**src/rtl/cpu_irq_timer_pkg.sv**
```systemverilog
// cpu_irq_timer_pkg: register selects, control bit positions and sizing helper for cpu_irq_timer
package cpu_irq_timer_pkg;
  typedef enum logic [1:0] {
    REG_LATCH_LO = 2'd0,
    REG_LATCH_HI = 2'd1,
    REG_CTRL     = 2'd2,
    REG_ACK      = 2'd3
  } reg_sel_e;
  localparam int CTRL_EAA  = 0;
  localparam int CTRL_EN   = 1;
  localparam int CTRL_MODE = 2;
  function automatic int ch_w(int n);
    return n > 1 ? $clog2(n) : 1;
  endfunction
endpackage

```
**src/rtl/cpu_irq_timer_if.sv**
```systemverilog
// cpu_irq_timer_if: mapper-decode write bus and irq outputs of cpu_irq_timer
// master: drives reg_we/reg_ch/reg_sel/reg_data, reads irq_pending/irq
// slave:  reads reg_we/reg_ch/reg_sel/reg_data, drives irq_pending/irq
interface cpu_irq_timer_if #(parameter int CHANNELS = 2);
  import cpu_irq_timer_pkg::*;
  localparam int CW = ch_w(CHANNELS);
  logic                reg_we;
  logic [CW-1:0]       reg_ch;
  logic [1:0]          reg_sel;
  logic [7:0]          reg_data;
  logic [CHANNELS-1:0] irq_pending;
  logic                irq;
  modport master(output reg_we, reg_ch, reg_sel, reg_data, input irq_pending, irq);
  modport slave(input reg_we, reg_ch, reg_sel, reg_data, output irq_pending, irq);
endinterface

```
**src/rtl/cpu_irq_timer_channel.sv**
```systemverilog
// irq_timer_channel: one WIDTH-bit irq counter with latch, flags and optional scanline prescaler
// m2/reset: clock and async active-high reset; i_we: write strobe already decoded for this channel
// i_sel/i_data: register select and data; o_pending: overflow flag
// CPU_IRQ_TIMER_SCANLINE_EN defined adds the dot prescaler; undefined runs every channel in cycle mode
module irq_timer_channel
  import cpu_irq_timer_pkg::*;
#(
  parameter int WIDTH           = 8,
  parameter int PRESCALE_PERIOD = 341
) (
  input  logic       m2,
  input  logic       reset,
  input  logic       i_we,
  input  logic [1:0] i_sel,
  input  logic [7:0] i_data,
  output logic       o_pending
);
  logic [WIDTH-1:0] r_latch, r_counter;
  logic r_enable, r_eaa, r_mode, r_pending;
  logic w_tick;
`ifdef CPU_IRQ_TIMER_SCANLINE_EN
  localparam int PW = $clog2(PRESCALE_PERIOD + 1);
  logic [PW-1:0] r_pre;
  logic w_wrap;
  assign w_wrap = r_pre <= PW'(3);
  assign w_tick = r_enable & (r_mode | w_wrap);
  always_ff @(posedge m2 or posedge reset)
    if (reset) r_pre <= PW'(PRESCALE_PERIOD);
    else if (i_we) r_pre <= (i_sel == REG_CTRL && i_data[CTRL_EN]) ? PW'(PRESCALE_PERIOD) : r_pre;
    else if (r_enable && !r_mode) r_pre <= w_wrap ? r_pre + PW'(PRESCALE_PERIOD - 3) : r_pre - PW'(3);
`else
  // mode is stored for software but never selects the prescaler here
  assign w_tick = r_enable & (r_mode | 1'b1);
`endif
  always_ff @(posedge m2 or posedge reset)
    if (reset) begin
      r_latch   <= '0;
      r_counter <= '0;
      r_enable  <= 1'b0;
      r_eaa     <= 1'b0;
      r_mode    <= 1'b0;
      r_pending <= 1'b0;
    end else if (i_we) begin
      if (i_sel == REG_LATCH_LO) r_latch <= (r_latch & ~WIDTH'(8'hFF)) | WIDTH'(i_data);
      // truncating cast drops bits above WIDTH and leaves an 8-bit latch untouched
      if (i_sel == REG_LATCH_HI) r_latch <= WIDTH'({i_data, r_latch[7:0]});
      if (i_sel == REG_CTRL) begin
        r_eaa     <= i_data[CTRL_EAA];
        r_enable  <= i_data[CTRL_EN];
        r_mode    <= i_data[CTRL_MODE];
        r_pending <= 1'b0;
        if (i_data[CTRL_EN]) r_counter <= r_latch;
      end
      if (i_sel == REG_ACK) begin
        r_pending <= 1'b0;
        r_enable  <= r_eaa;
      end
    end else if (w_tick) begin
      r_counter <= &r_counter ? r_latch : r_counter + WIDTH'(1);
      if (&r_counter) r_pending <= 1'b1;
    end
  assign o_pending = r_pending;
endmodule

```
**src/rtl/cpu_irq_timer.sv**
```systemverilog
// cpu_irq_timer: CHANNELS-way CPU-cycle irq timer with write decode and registered active-low irq
// m2/reset: clock and async active-high reset; bus: slave side of cpu_irq_timer_if
// CPU_IRQ_TIMER_SCANLINE_EN enables per-channel scanline prescaling
module cpu_irq_timer
  import cpu_irq_timer_pkg::*;
#(
  parameter int CHANNELS        = 2,
  parameter int WIDTH           = 8,
  parameter int PRESCALE_PERIOD = 341
) (
  input logic            m2,
  input logic            reset,
  cpu_irq_timer_if.slave bus
);
  localparam int CW = ch_w(CHANNELS);
  logic [CHANNELS-1:0] w_pending;
  logic r_irq;
  for (genvar c = 0; c < CHANNELS; c++) begin : g_ch
    irq_timer_channel #(.WIDTH(WIDTH), .PRESCALE_PERIOD(PRESCALE_PERIOD)) u_ch (
      .m2       (m2),
      .reset    (reset),
      .i_we     (bus.reg_we && bus.reg_ch == CW'(c)),
      .i_sel    (bus.reg_sel),
      .i_data   (bus.reg_data),
      .o_pending(w_pending[c])
    );
  end
  always_ff @(posedge m2 or posedge reset)
    if (reset) r_irq <= 1'b1;
    else r_irq <= ~|w_pending;
  assign bus.irq_pending = w_pending;
  assign bus.irq         = r_irq;
endmodule

```
**src/flat_wrapper.sv**
```systemverilog
// flat-port wrapper written by rule: the top's interface ports become plain ports
module cpu_irq_timer_flat import cpu_irq_timer_pkg::*;
#(
  parameter int CHANNELS        = 2,
  parameter int WIDTH           = 8,
  parameter int PRESCALE_PERIOD = 341
)
  (m2, reset, bus_reg_we, bus_reg_ch, bus_reg_sel, bus_reg_data, bus_irq_pending, bus_irq);
  cpu_irq_timer_if #(.CHANNELS(CHANNELS)) bus_i ();
  input logic m2;
  input logic reset;
  input wire logic [$bits(bus_i.reg_we)-1:0] bus_reg_we;
  input wire logic [$bits(bus_i.reg_ch)-1:0] bus_reg_ch;
  input wire logic [$bits(bus_i.reg_sel)-1:0] bus_reg_sel;
  input wire logic [$bits(bus_i.reg_data)-1:0] bus_reg_data;
  output wire logic [$bits(bus_i.irq_pending)-1:0] bus_irq_pending;
  output wire logic [$bits(bus_i.irq)-1:0] bus_irq;
  assign bus_i.reg_we = bus_reg_we;
  assign bus_i.reg_ch = bus_reg_ch;
  assign bus_i.reg_sel = bus_reg_sel;
  assign bus_i.reg_data = bus_reg_data;
  assign bus_irq_pending = bus_i.irq_pending;
  assign bus_irq = bus_i.irq;
  cpu_irq_timer #(.CHANNELS(CHANNELS), .WIDTH(WIDTH), .PRESCALE_PERIOD(PRESCALE_PERIOD)) u_core (.m2(m2), .reset(reset), .bus(bus_i));
endmodule
```
**config.mk**
```make
export PLATFORM = asap7
export DESIGN_NAME = cpu_irq_timer_flat
export DESIGN_NICKNAME = d
export VERILOG_FILES = /design/src/rtl/cpu_irq_timer_pkg.sv /design/src/rtl/cpu_irq_timer_if.sv /design/src/rtl/cpu_irq_timer_channel.sv /design/src/rtl/cpu_irq_timer.sv /design/src/flat_wrapper.sv
export SDC_FILE = /design/constraint.sdc
export NUM_CORES = 1
export LEC_CHECK = 0
export BUFFER_PORTS_ARGS = -buffer_cell BUFx2_ASAP7_75t_R
export CELL_PAD_IN_SITES_DETAIL_PLACEMENT = 0
export CELL_PAD_IN_SITES_GLOBAL_PLACEMENT = 1
export CORE_MARGIN = 1
export CORE_UTILIZATION = 30
export CORNER = BC
export DETAILED_ROUTE_END_ITERATION = 8
export PLACE_DENSITY = 0.58
export SLEW_MARGIN = 0
export SYNTH_ARGS = -nofsm -noshare
export SYNTH_HDL_FRONTEND = slang
export SYNTH_HIERARCHICAL = 1
export SYNTH_MINIMUM_KEEP_SIZE = 0
export SYNTH_SLANG_ARGS = --single-unit
```
**constraint.sdc**
```tcl
# times in ps, capacitances in fF
create_clock -name m2 -period 180 [get_ports m2]
set_input_delay 9 -clock m2 [delete_from_list [all_inputs] [get_ports m2]]
set_output_delay 9 -clock m2 [all_outputs]
set_load 10 [all_outputs]
```
======== After elaboration in Yosys (flattened, before gate mapping) ========
Index checks and enable logic that the tools add are counted.
cells by class
  $add $sub $neg .......................... 2
  equality and inequality tests ........... 9
  muxes and demuxes ....................... 21
  bitwise gates (word level) .............. 2
  reductions and logical operators ........ 22
operators with widths
  kind                                            number
  2-to-1 mux 8 bit                                10
  AND reduction 3 bit                             6
  adder 8 x 1 -> 8 bit (second input constant)    2
  AND reduction 8 bit                             2
  2-to-1 mux 1 bit                                11
  nonzero test 2 bit                              5
  AND reduction 2 bit                             4
  != test 3 x 1 -> 1 bit (second input constant)  2
  == test 2 bit (second input constant)           2
  != test 2 x 1 -> 1 bit (second input constant)  2
  != test 2 bit (second input constant)           2
  == test 2 x 1 -> 1 bit (second input constant)  1
  logical AND 1 bit                               2
  zero test 2 bit                                 1
  inverter 1 bit                                  2
  OR reduction 2 bit                              1
  zero test 1 bit                                 1
storage, ports and cells
  bits in registers ....................... 39
  input port bits ......................... 14
  output and inout port bits .............. 3
  logic and storage cells ................. 67

======== Depth between registers and ports, before layout ========
Gate-level depths: netlist of the first run.
  depth after elaboration ................. 4
  mapped depth ............................ 8
  depth with buffers taken out ............ 6

======== Hierarchy ========
The synthesis of the first run kept the hierarchy.
by module, submodules not included
  module             times used  cells each  area each (um^2)  sequential area each (um^2)
  irq_timer_channel  2           111         16.067            7.203
  cpu_irq_timer      1           8           0.889             0.379

======== Worst setup path after synthesis of the first run ========
OpenSTA, ideal clock, no wires.
  path type ............................... reg2reg
  from .................................... register u_core.g_ch[0].u_ch.r_counter[1]
  to ...................................... register u_core.g_ch[0].u_ch.r_counter[7]
  setup time .............................. 15.1 ps
  data arrival time ....................... 155.6 ps
  data required time ...................... 164.9 ps
  setup slack ............................. 9.3 ps
  cell stages (with the launch flop) ...... 6
  path buffers ............................ 1
  period minus slack after synthesis ...... 170.7 ps
  cell sequence ........................... DFFASRHQNx1 OR4x1 BUFx6f OR3x1 AO33x2 AOI21x1
on the way
  longest elaborated chain between the ends .. 4
  elaborated cells on any way between the ends .. 5
  classes of those cells .................. add/sub (1); mux (3); reduce/logical (1)
ends and longest elaborated chain
  item                                                                RTL line                     source
  from (decl)                                                         cpu_irq_timer_channel.sv:18  logic [WIDTH-1:0] r_latch, r_counter;
  from (signal assigned)                                              cpu_irq_timer_channel.sv:52  if (i_data[CTRL_EN]) r_counter <= r_latch;
  from (signal assigned)                                              cpu_irq_timer_channel.sv:59  r_counter <= &r_counter ? r_latch : r_counter + WIDTH'(1);
  adder 8 x 1 -> 8 bit / AND reduction 8 bit (equally long branches)  cpu_irq_timer_channel.sv:59
  2-to-1 mux 8 bit (*)                                                cpu_irq_timer_channel.sv:59
  2-to-1 mux 8 bit (*)                                                cpu_irq_timer_channel.sv:58  end else if (w_tick) begin
  2-to-1 mux 8 bit (*)                                                cpu_irq_timer_channel.sv:43  end else if (i_we) begin
Every way passes the cells marked *; elsewhere a longest branch is shown, timed or not. The select of a mux whose other input is x is not followed.
A chain may end at the register's enable or synchronous reset.

======== Final worst setup path of the first run ========
  from .................................... register u_core.g_ch[0].u_ch.r_counter[0]
  to ...................................... register u_core.g_ch[0].u_ch.r_counter[7]
Same word-level chain as after synthesis.

==> results of run 1 <==
==> state kept, by name (all words and copies together) (netlist names) <==
name and cells:
u_core/bus.irq 1, u_core/g_ch.u_ch/r_latch 16, u_core/g_ch.u_ch/o_pending 2, u_core/g_ch.u_ch/r_enable 2
u_core/g_ch.u_ch/r_eaa 2, u_core/g_ch.u_ch/r_counter 16
==> worst min path at each step <==
stage                    startpoint                                         end  depth (start not counted)
global placement              reset                    u_core/bus.irq$_DFF_PP1_                          2
global route        bus_reg_data[1]  u_core/g_ch[1].u_ch/r_latch[1]$_DFFE_PP0P_                          3
finish              bus_reg_data[1]  u_core/g_ch[0].u_ch/r_latch[1]$_DFFE_PP0P_                          3
CTS                 bus_reg_data[1]  u_core/g_ch[1].u_ch/r_latch[1]$_DFFE_PP0P_                          3
detailed placement            reset                    u_core/bus.irq$_DFF_PP1_                          2
floorplan                     reset                    u_core/bus.irq$_DFF_PP1_                          1
==> Yosys cell counts, drive strengths merged <==
library cell / instances
AOI21: 4
TIEHI: 3
OR2: 8
OR4: 8
AND3: 2
NAND3: 2
AO32: 2
OA31: 2
AOI221: 2
BUF: 16
AO21: 16
AO22: 4
AOI22: 2
OA21: 22
DFFASRHQN: 39
AND2: 6
OAI21: 12
OA211: 6
OR5: 2
INV: 25
NAND2: 24
NOR2: 3
AO33: 2
OR3: 18
==> cell type report <==
cell class	instances	area, sq um
Inverter	25	1.14
Tie cell	39	1.71
Fill cell	549	67.4
Clock inverter	3	0.233
Tap cell	76	2.22
Clock buffer	5	0.365
Sequential cell	39	14.8
Timing Repair Buffer	51	3.92
Multi-Input combinational cell	147	15.2
==> through the flow <==
| stage | setup WS, ps | instances | hold slack, ps |
|---|---|---|---|
| 2_1_floorplan | 9.30 | 266 | -6.84 |
| 3_3_place_gp | 13.6 | 356 | 9.59 |
| 3_5_place_dp | 12.4 | 356 | 9.83 |
| 4_1_cts | 8.66 | 385 | 1.29 |
| 5_1_grt | 2.40 | 385 | 0.729 |
| 6_report | 6.29 | 385 | 3.69 |
==> cells by family (layout without fill, tap and decap cells) <==
logic type,Yosys count,in the layout,share of synthesized area (%)
other,3,39,0.397
AO/OA/AOI/OAI,74,74,25.4
AND/OR/NAND/NOR,73,73,20.5
flip-flops,39,39,44.8
buffers and inverters,41,84,8.92
==> cell usage in the layout (no fill, tap or decap), types with 3 or more instances in the layout <==
master,n
OA21x2_ASAP7_75t_R,22
INVx2_ASAP7_75t_R,3
BUFx2_ASAP7_75t_R,42
DFFASRHQNx1_ASAP7_75t_R,39
INVx1_ASAP7_75t_R,22
OA211x2_ASAP7_75t_R,6
OR4x1_ASAP7_75t_R,8
AO22x1_ASAP7_75t_R,4
TIEHIx1_ASAP7_75t_R,39
OR3x1_ASAP7_75t_R,18
AND2x2_ASAP7_75t_R,5
OAI21x1_ASAP7_75t_R,12
NAND2x1_ASAP7_75t_R,24
BUFx3_ASAP7_75t_R,14
NOR2x1_ASAP7_75t_R,3
AOI21x1_ASAP7_75t_R,4
OR2x2_ASAP7_75t_R,8
AO21x1_ASAP7_75t_R,16
==> power groups by stage <==
stage / logic (mW) / clock network, mW / registers (mW)
6_report: 0.501 / 0.170 / 0.529
5_1_grt: 0.525 / 0.183 / 0.536
4_1_cts: 0.500 / 0.175 / 0.529
3_5_place_dp: 0.489 / 0 / 0.538
3_3_place_gp: 0.489 / 0 / 0.540
2_1_floorplan: 0.437 / 0 / 0.536
==> tightest hold or removal path: cells and delay by family <==
family	cells	cell delay, ps
compound gates	1	19
buf+inv	2	30
==> per-layer routing <==
| layer | part of all wire, % | GRT usage (%) | vias up |
|---|---|---|---|
| M3 | 46 | 10.1 | 70 |
| M2 | 46 | 13.6 | 1350 |
| M1 | - | - | 908 |
| M4 | 5.5 | 1.62 | 6 |
| M6 | 0 | 0 | 0 |
| M7 | 0 | 0 | - |
| M5 | 1.5 | 1.46 | 0 |
==> what timing repair did <==
| action | in CTS | in global routing |
|---|---|---|
| hold endpoints to repair | 59 | 0 |
| gates resized for setup | 0 | 0 |
| hold buffers | 21 | 0 |
| endpoints found under the setup margin | 0 | 0 |
==> run summary, run 1 <==
The flow ran to the end, and the final reports show no timing, DRC or antenna violations. Summed over all layers, the global routing overflow is 0. Clock-pin slew was measured on the worst setup and hold paths at 30 ps. The layout net count was 322.

Port buffering added 16 buffers. The number of global-route vias before repair came out at 2,156. The endpoint identified for the worst register-to-register timing path is u_core/g_ch[0].u_ch/r_counter[7]$_DFFE_PP0P_. The run gives 2 as the number of buffers on the longest clock path.

Once detailed placement completed, the half-perimeter wirelength came to 473 microns. The die outline width was 12.5 microns; the routability-driven placement congestion ratio was 0.547. The tools report the capturing instance or port of the critical path as u_core/g_ch[0].u_ch/r_counter[7]$_DFFE_PP0P_.

The path type of the worst min-delay path is in2reg. TritonCTS built the clock tree. Across every metal layer, demand over resource in global routing totals 5.47%.

Post-detailed-route count of antenna-violating nets: 0. The top cell type by area accounts for 44.8% of the synthesized area. The hold violation total from the final report is 0, and the pin slew with the least headroom to its limit is 125 ps. The core area is 107 sq um. Cells with a size suffix above 1 make up 35.0% of the layout. The H-tree was split into 2 levels.

The wire length on M4 came out at 37 microns. Layout overhead on the synthesized area: 19.7%. Startpoint class of the critical path: a register.

The total stage count of the critical path was 4. The logs give 41.7% for the combinational fraction of design power and 0 ps for the aggregate negative setup slack. Setup repair after global routing left no endpoint under its margin. The kind of cell with the highest combined delay along the critical path is simple AND/OR/NAND/NOR gates. The analysis attributes to cell leakage a power of 18.5 nW. The die is 12.5 microns tall. The M3 layer wire length in the routed design was 310 microns; the number of antenna diodes was 0. The max-cap violation count was 0. For the full die area, the log shows 156 sq um. Yosys printed 35 warnings. The worst setup path is of the reg2reg kind. The number of buffers and inverters on the critical path is 0.

The cell count after synthesis came out at 230. In the finished design, the share of the clock period the worst path needs comes to 96.5%. After detailed routing, the average wire length per cell comes to 1.74 microns.

The tools report the TritonCTS buffer count as 5. Counting every sink on the clock net gives 39. After layout, the design draws a total of 1.20 mW. Setup violations remaining at the end of the flow were counted as 0. For this run, the register share of the synthesized area comes to 44.8%. The internal portion of the total power is 0.747 mW. The placed standard-cell area is 37.4 sq um, and the clock skew after layout is 4.78 ps.

The worst pin sits at a relative slew slack of 61.0%. After synthesis the netlist holds a flip-flop and latch count of 39. The initial utilization of the core area, before any placement, comes to 30.9%.

The summed instance area of the synthesized netlist was 33.0 sq um. Of the total power, the share spent switching nets is 37.7%. The tools report the flop-to-flop setup slack as 6 ps.

The number of cells on the worst reg-to-reg path was 4; the final core area utilization was 37.0%. STA classifies the critical path endpoint as a register. The number of design-rule violations left by the first detailed-router iteration was 28. The M2 layer wirelength in the final routing is 310 microns, and the per-cell via count in the routed design is 6.06.

The floorplan has 38 rows. For this block, the via count after detailed routing is 2,334. The root buffer cell chosen for the clock tree is BUFx2_ASAP7_75t_R. The worst-skew pair later-pin latency is 41 ps, and the total I/O pin count is 17. Based on the critical path, the design can be clocked at up to 5760 MHz. The count of pins over their slew limit came out at 0.

The netlist uses 28 different library cells. For this run, design rule violations remaining after detail routing come to 0. The tools report the start point of the critical path as u_core/g_ch[0].u_ch/r_counter[0]$_DFFE_PP0P_. Of the total power, registers draw 44.1%. Launching point of the worst reg2reg path: u_core/g_ch[0].u_ch/r_counter[0]$_DFFE_PP0P_.

For the worst setup path, the data required time is 206 ps. The total power density per cell area was 30,300 mW/mm^2. The biggest fanout along the worst timing path is 8, and the total wire length after detailed routing is 668 microns. After synthesis, the mean cell area works out to 0.144 sq um. On the critical path, the stage with the largest delay is an instance of DFFASRHQNx1_ASAP7_75t_R. Once the clock tree was built, the setup fixing pass inserted 0 buffers. Summing all non-filler instances in the final layout gives an area of 39.5 sq um. For this run, the slowest stage of the critical path takes 51 ps. The first-pass GRT wire length was 1.07 mm.

The smallest clock period supported by the final layout is computed as 174 ps. The number of detailed-route iterations in the first pass was 3. The logs give 7380 uV for the peak ir drop on the vdd network and 14.2% for the clock group share of total power. Ranked by total cell area, the synthesized netlist is headed by DFFASRHQNx1_ASAP7_75t_R (45%), OA21x2_ASAP7_75t_R (6.8%), NAND2x1_ASAP7_75t_R (6.4%).

In this run the power spent charging and discharging nets is 0.452 mW. Walking the worst path, the cells encountered are OR4x1 > OR3x1 > AO33x2 > AOI21x1. The arrival time at the worst endpoint is 200 ps.

Summed over all instances, the cell type with the most area after synthesis is DFFASRHQNx1_ASAP7_75t_R. For the pin count of the biggest net entering global routing, the log shows 20.
Power figures use the tool's default switching activity.
==> run 2, diff against run 1 <==
Settings changed: PLACE_DENSITY 0.58 to unset, PLACE_DENSITY_LB_ADDON set to 0.1.
==> run 2 against run 1 <==
Fmax up 1.5%; critical path depth unchanged; worst setup slack better by 2.6 ps; clock power up 29%; total power up 5.6%; largest cell class unchanged; critical endpoint unchanged; count of clock-buffer cells in the layout up 2; non-clock buffer count up 3; final area up 1.3%; final cell count up 0.78%; die area unchanged; routed wire length up 3.6%.
==> run summary, run 2 (synthesis gave the netlist of run 1 again) <==
The largest stage delay on the critical path was 53 ps (was 51 ps). TritonCTS built the clock tree. The family of cells with the greatest summed delay on the critical path was simple AND/OR/NAND/NOR gates (unchanged). The worst-skew pair later-pin latency was 41 ps (about the same). The overall power is 1.27 mW (was 1.20 mW), and the number of gates resized after cts is 0 (unchanged).

For the leakage power summed over all cells, the log shows 19.0 nW (was 18.5 nW). The share of the cycle needed by the critical path after routing is 95.1% (was 96.5%). Pin slew with the least headroom to its limit: 125 ps (about the same).

The run finished with clean final reports. For the pin count of the biggest net entering global routing, the log shows 20 (unchanged). The clock tree root driver cell was BUFx2_ASAP7_75t_R (unchanged). The path type of the worst min-delay path is in2reg (unchanged). The fmax is 5840 MHz (was 5760 MHz). Type of destination of the critical path: a register (unchanged).

The count of buffer and inverter cells on the critical path came out at 0 (unchanged). The total power density per cell area is 31,600 mW/mm^2 (was 30,300 mW/mm^2), and the shortest clock period the worst path allows after layout is 171 ps (was 174 ps). The full die area is 156 sq um (unchanged), and the peak ir drop on the vdd network is 7920 uV (was 7380 uV). The run gives 15.2 sq um (unchanged) as the total area of multi-input combinational cells.

The run gives 486 microns (was 473 microns) as the post-detailed-placement half-perimeter wirelength. The run gives 2,367 (was 2,334) as the overall via count from detail_route. The slowest stage cell on the critical path was DFFASRHQNx1_ASAP7_75t_R (unchanged). Commonest non-fill, non-tap cell in the layout: BUFx2_ASAP7_75t_R (unchanged). The clock skew after layout was 4.01 ps (was 4.78 ps); the first-pass GRT wire length was 1.13 mm (was 1.07 mm). The relative slew slack was 61.1% (was 61.0%); the minimum setup slack in the final design was 8.86 ps (was 6.29 ps).

The pre-CTS setup slack is 4.63 ps (was 12.4 ps), and the hold violation total from the final report is 0 (unchanged). The run gives 3 (unchanged) as the number of detailed-route iterations in the first pass. The run gives 0 (unchanged) as the post-detailed-route count of antenna-violating nets. The number of design-rule violations left by the first detailed-router iteration is 52 (was 28), and the number of buffers on the longest clock path is 2 (unchanged). The max-cap violation count was 0 (unchanged); the count of pins over their slew limit was 0 (unchanged).

The type of the worst setup path is reg2reg (unchanged). Setup repair after global routing left no endpoint under its margin. The run gives 17 (unchanged) as the total I/O pin count. The share of layout cells above drive strength 1 is 35.6% (was 35.0%), and the initial core utilization is 30.9% (unchanged). The floorplan die height came out at 12.5 microns (unchanged).

Layout overhead on the synthesized area: 21.2% (was 19.7%). Most frequent cells in the layout: BUFx2_ASAP7_75t_R (42), DFFASRHQNx1_ASAP7_75t_R (39), TIEHIx1_ASAP7_75t_R (39) (unchanged). Total wire length after detailed routing: 692 microns (was 668 microns). The overall routing resource usage was 5.81% (was 5.47%). The number of DRC violations after detailed routing was 0 (unchanged). The biggest fanout along the worst timing path was 7 (was 8); the layout net count was 325 (was 322).

Ordered list of cells on the worst path: OR4x1 > OR3x1 > AO33x2 > AOI21x1 (unchanged). The per-cell via count in the routed design is 6.10 (was 6.06), and the number of input and output port buffers inserted is 16 (unchanged). The placed standard-cell area was 37.6 sq um (was 37.4 sq um); the number of standard-cell rows in the floorplan was 38 (unchanged). The run gives 198 ps (was 200 ps) as the arrival time at the worst endpoint.

The core area was 107 sq um (unchanged). The clock slew at the register clock pins of the worst setup and hold paths was 30 ps (about the same); the routed length per placed instance was 1.78 microns (was 1.74 microns). Largest regs: u_core/g_ch.u_ch/r_counter: 16 flops, u_core/g_ch.u_ch/r_latch: 16 flops (unchanged). The number of antenna diodes was 0 (unchanged); the filler cell count was 570 (was 549). The cell area after layout came out at 40.0 sq um (was 39.5 sq um). Number of setup violations in the final report: 0 (unchanged). The die outline width was 12.5 microns (unchanged); the number of H-tree levels was 2 (unchanged). The startpoint class of the critical path was a register (unchanged). The number of global-route vias before repair was 2,234 (was 2,156); the sink count of the clock tree was 39 (unchanged).

TritonCTS buffer count: 5 (unchanged). The required time reported for the critical path endpoint is 207 ps (was 206 ps). The aggregate negative setup slack was 0 ps (unchanged); the routability-driven placement congestion ratio was 0.547 (about the same). The sequential cell area in the final layout was 14.8 sq um (unchanged); the overflow left after global routing was 0 (unchanged).
-- run 2: changes by cell type in the layout (fill, tap and decap cells not counted) --
cell and delta:
BUFx3_ASAP7_75t_R +3, INVx3_ASAP7_75t_R -1, INVx4_ASAP7_75t_R -1, BUFx8_ASAP7_75t_R +1
BUFx12_ASAP7_75t_R +1
-- run 2: path summary, 6_finish.rpt --
kind | startpoint | depth (start not counted) | to | slack (ps)
setup / recovery | u_core/g_ch[0].u_ch/r_counter[3]$_DFFE_PP0P_ | 4 | u_core/g_ch[0].u_ch/r_counter[7]$_DFFE_PP0P_ | 9
hold / removal | bus_reg_sel[1] | 4 | u_core/g_ch[1].u_ch/o_pending$_DFFE_PP0P_ | 3
setup reg to reg | u_core/g_ch[0].u_ch/r_counter[3]$_DFFE_PP0P_ | 4 | u_core/g_ch[0].u_ch/r_counter[7]$_DFFE_PP0P_ | 9
hold reg to reg | u_core/g_ch[0].u_ch/o_pending$_DFFE_PP0P_ | 1 | u_core/g_ch[0].u_ch/o_pending$_DFFE_PP0P_ | 40
max in group asynchronous | reset | 4 | u_core/g_ch[0].u_ch/r_latch[4]$_DFFE_PP0P_ | 134
min in group asynchronous | reset | 6 | u_core/bus.irq$_DFF_PP1_ | 10
-- run 2: layout make-up --
type                            count  area share (%)
Multi-Input combinational cell    147            37.9
Sequential cell                    39            36.9
Timing Repair Buffer               54            10.5
Tap cell                           76            5.54
Tie cell                           39            4.26
Inverter                           25            2.84
Clock buffer                        7            1.93
Clock inverter                      1           0.182
-- run 2: tightest hold or removal path: cells and delay by family --
kind                   cells  cell delay (ps)
AOI/OAI and AO/OA          1                6
buffers and inverters      2               26
and+or+nand+nor            1               18
-- run 2: per-stage QoR --
stage | utilization [%] | hold slack (ps) | std cells
2_1_floorplan | - | -6.84 | 266
3_3_place_gp | 35.1 | 10.0 | 358
3_5_place_dp | 35.1 | 10.5 | 358
4_1_cts | 37.4 | 1.93 | 388
5_1_grt | 37.4 | 0.366 | 388
6_report | 37.4 | 2.66 | 388
-- run 2: what timing repair did --
item,4_1_cts,5_1_grt
endpoints found under the setup margin,1,0
hold buffers,21,0
setup buffers,1,0
hold endpoints to repair,58,0
-- run 2: power by group --
part	internal [mW]	leakage, nW	total (mW)	switching [mW]
logic	0.275	13.7	0.515	0.239
registers	0.439	4.70	0.532	0.0933
clock network	0.103	0.647	0.220	0.117
total	0.818	19.0	1.27	0.449
-- run 2: routing by layer --
layer | vias up | track usage (%) | wire length, microns
M3 | 69 | 10.5 | 309
M6 | 0 | 0 | 0
M4 | 6 | 1.70 | 41
M7 | - | 0 | 0
M2 | 1378 | 14.9 | 330
M1 | 914 | - | -
M5 | 0 | 1.46 | 10
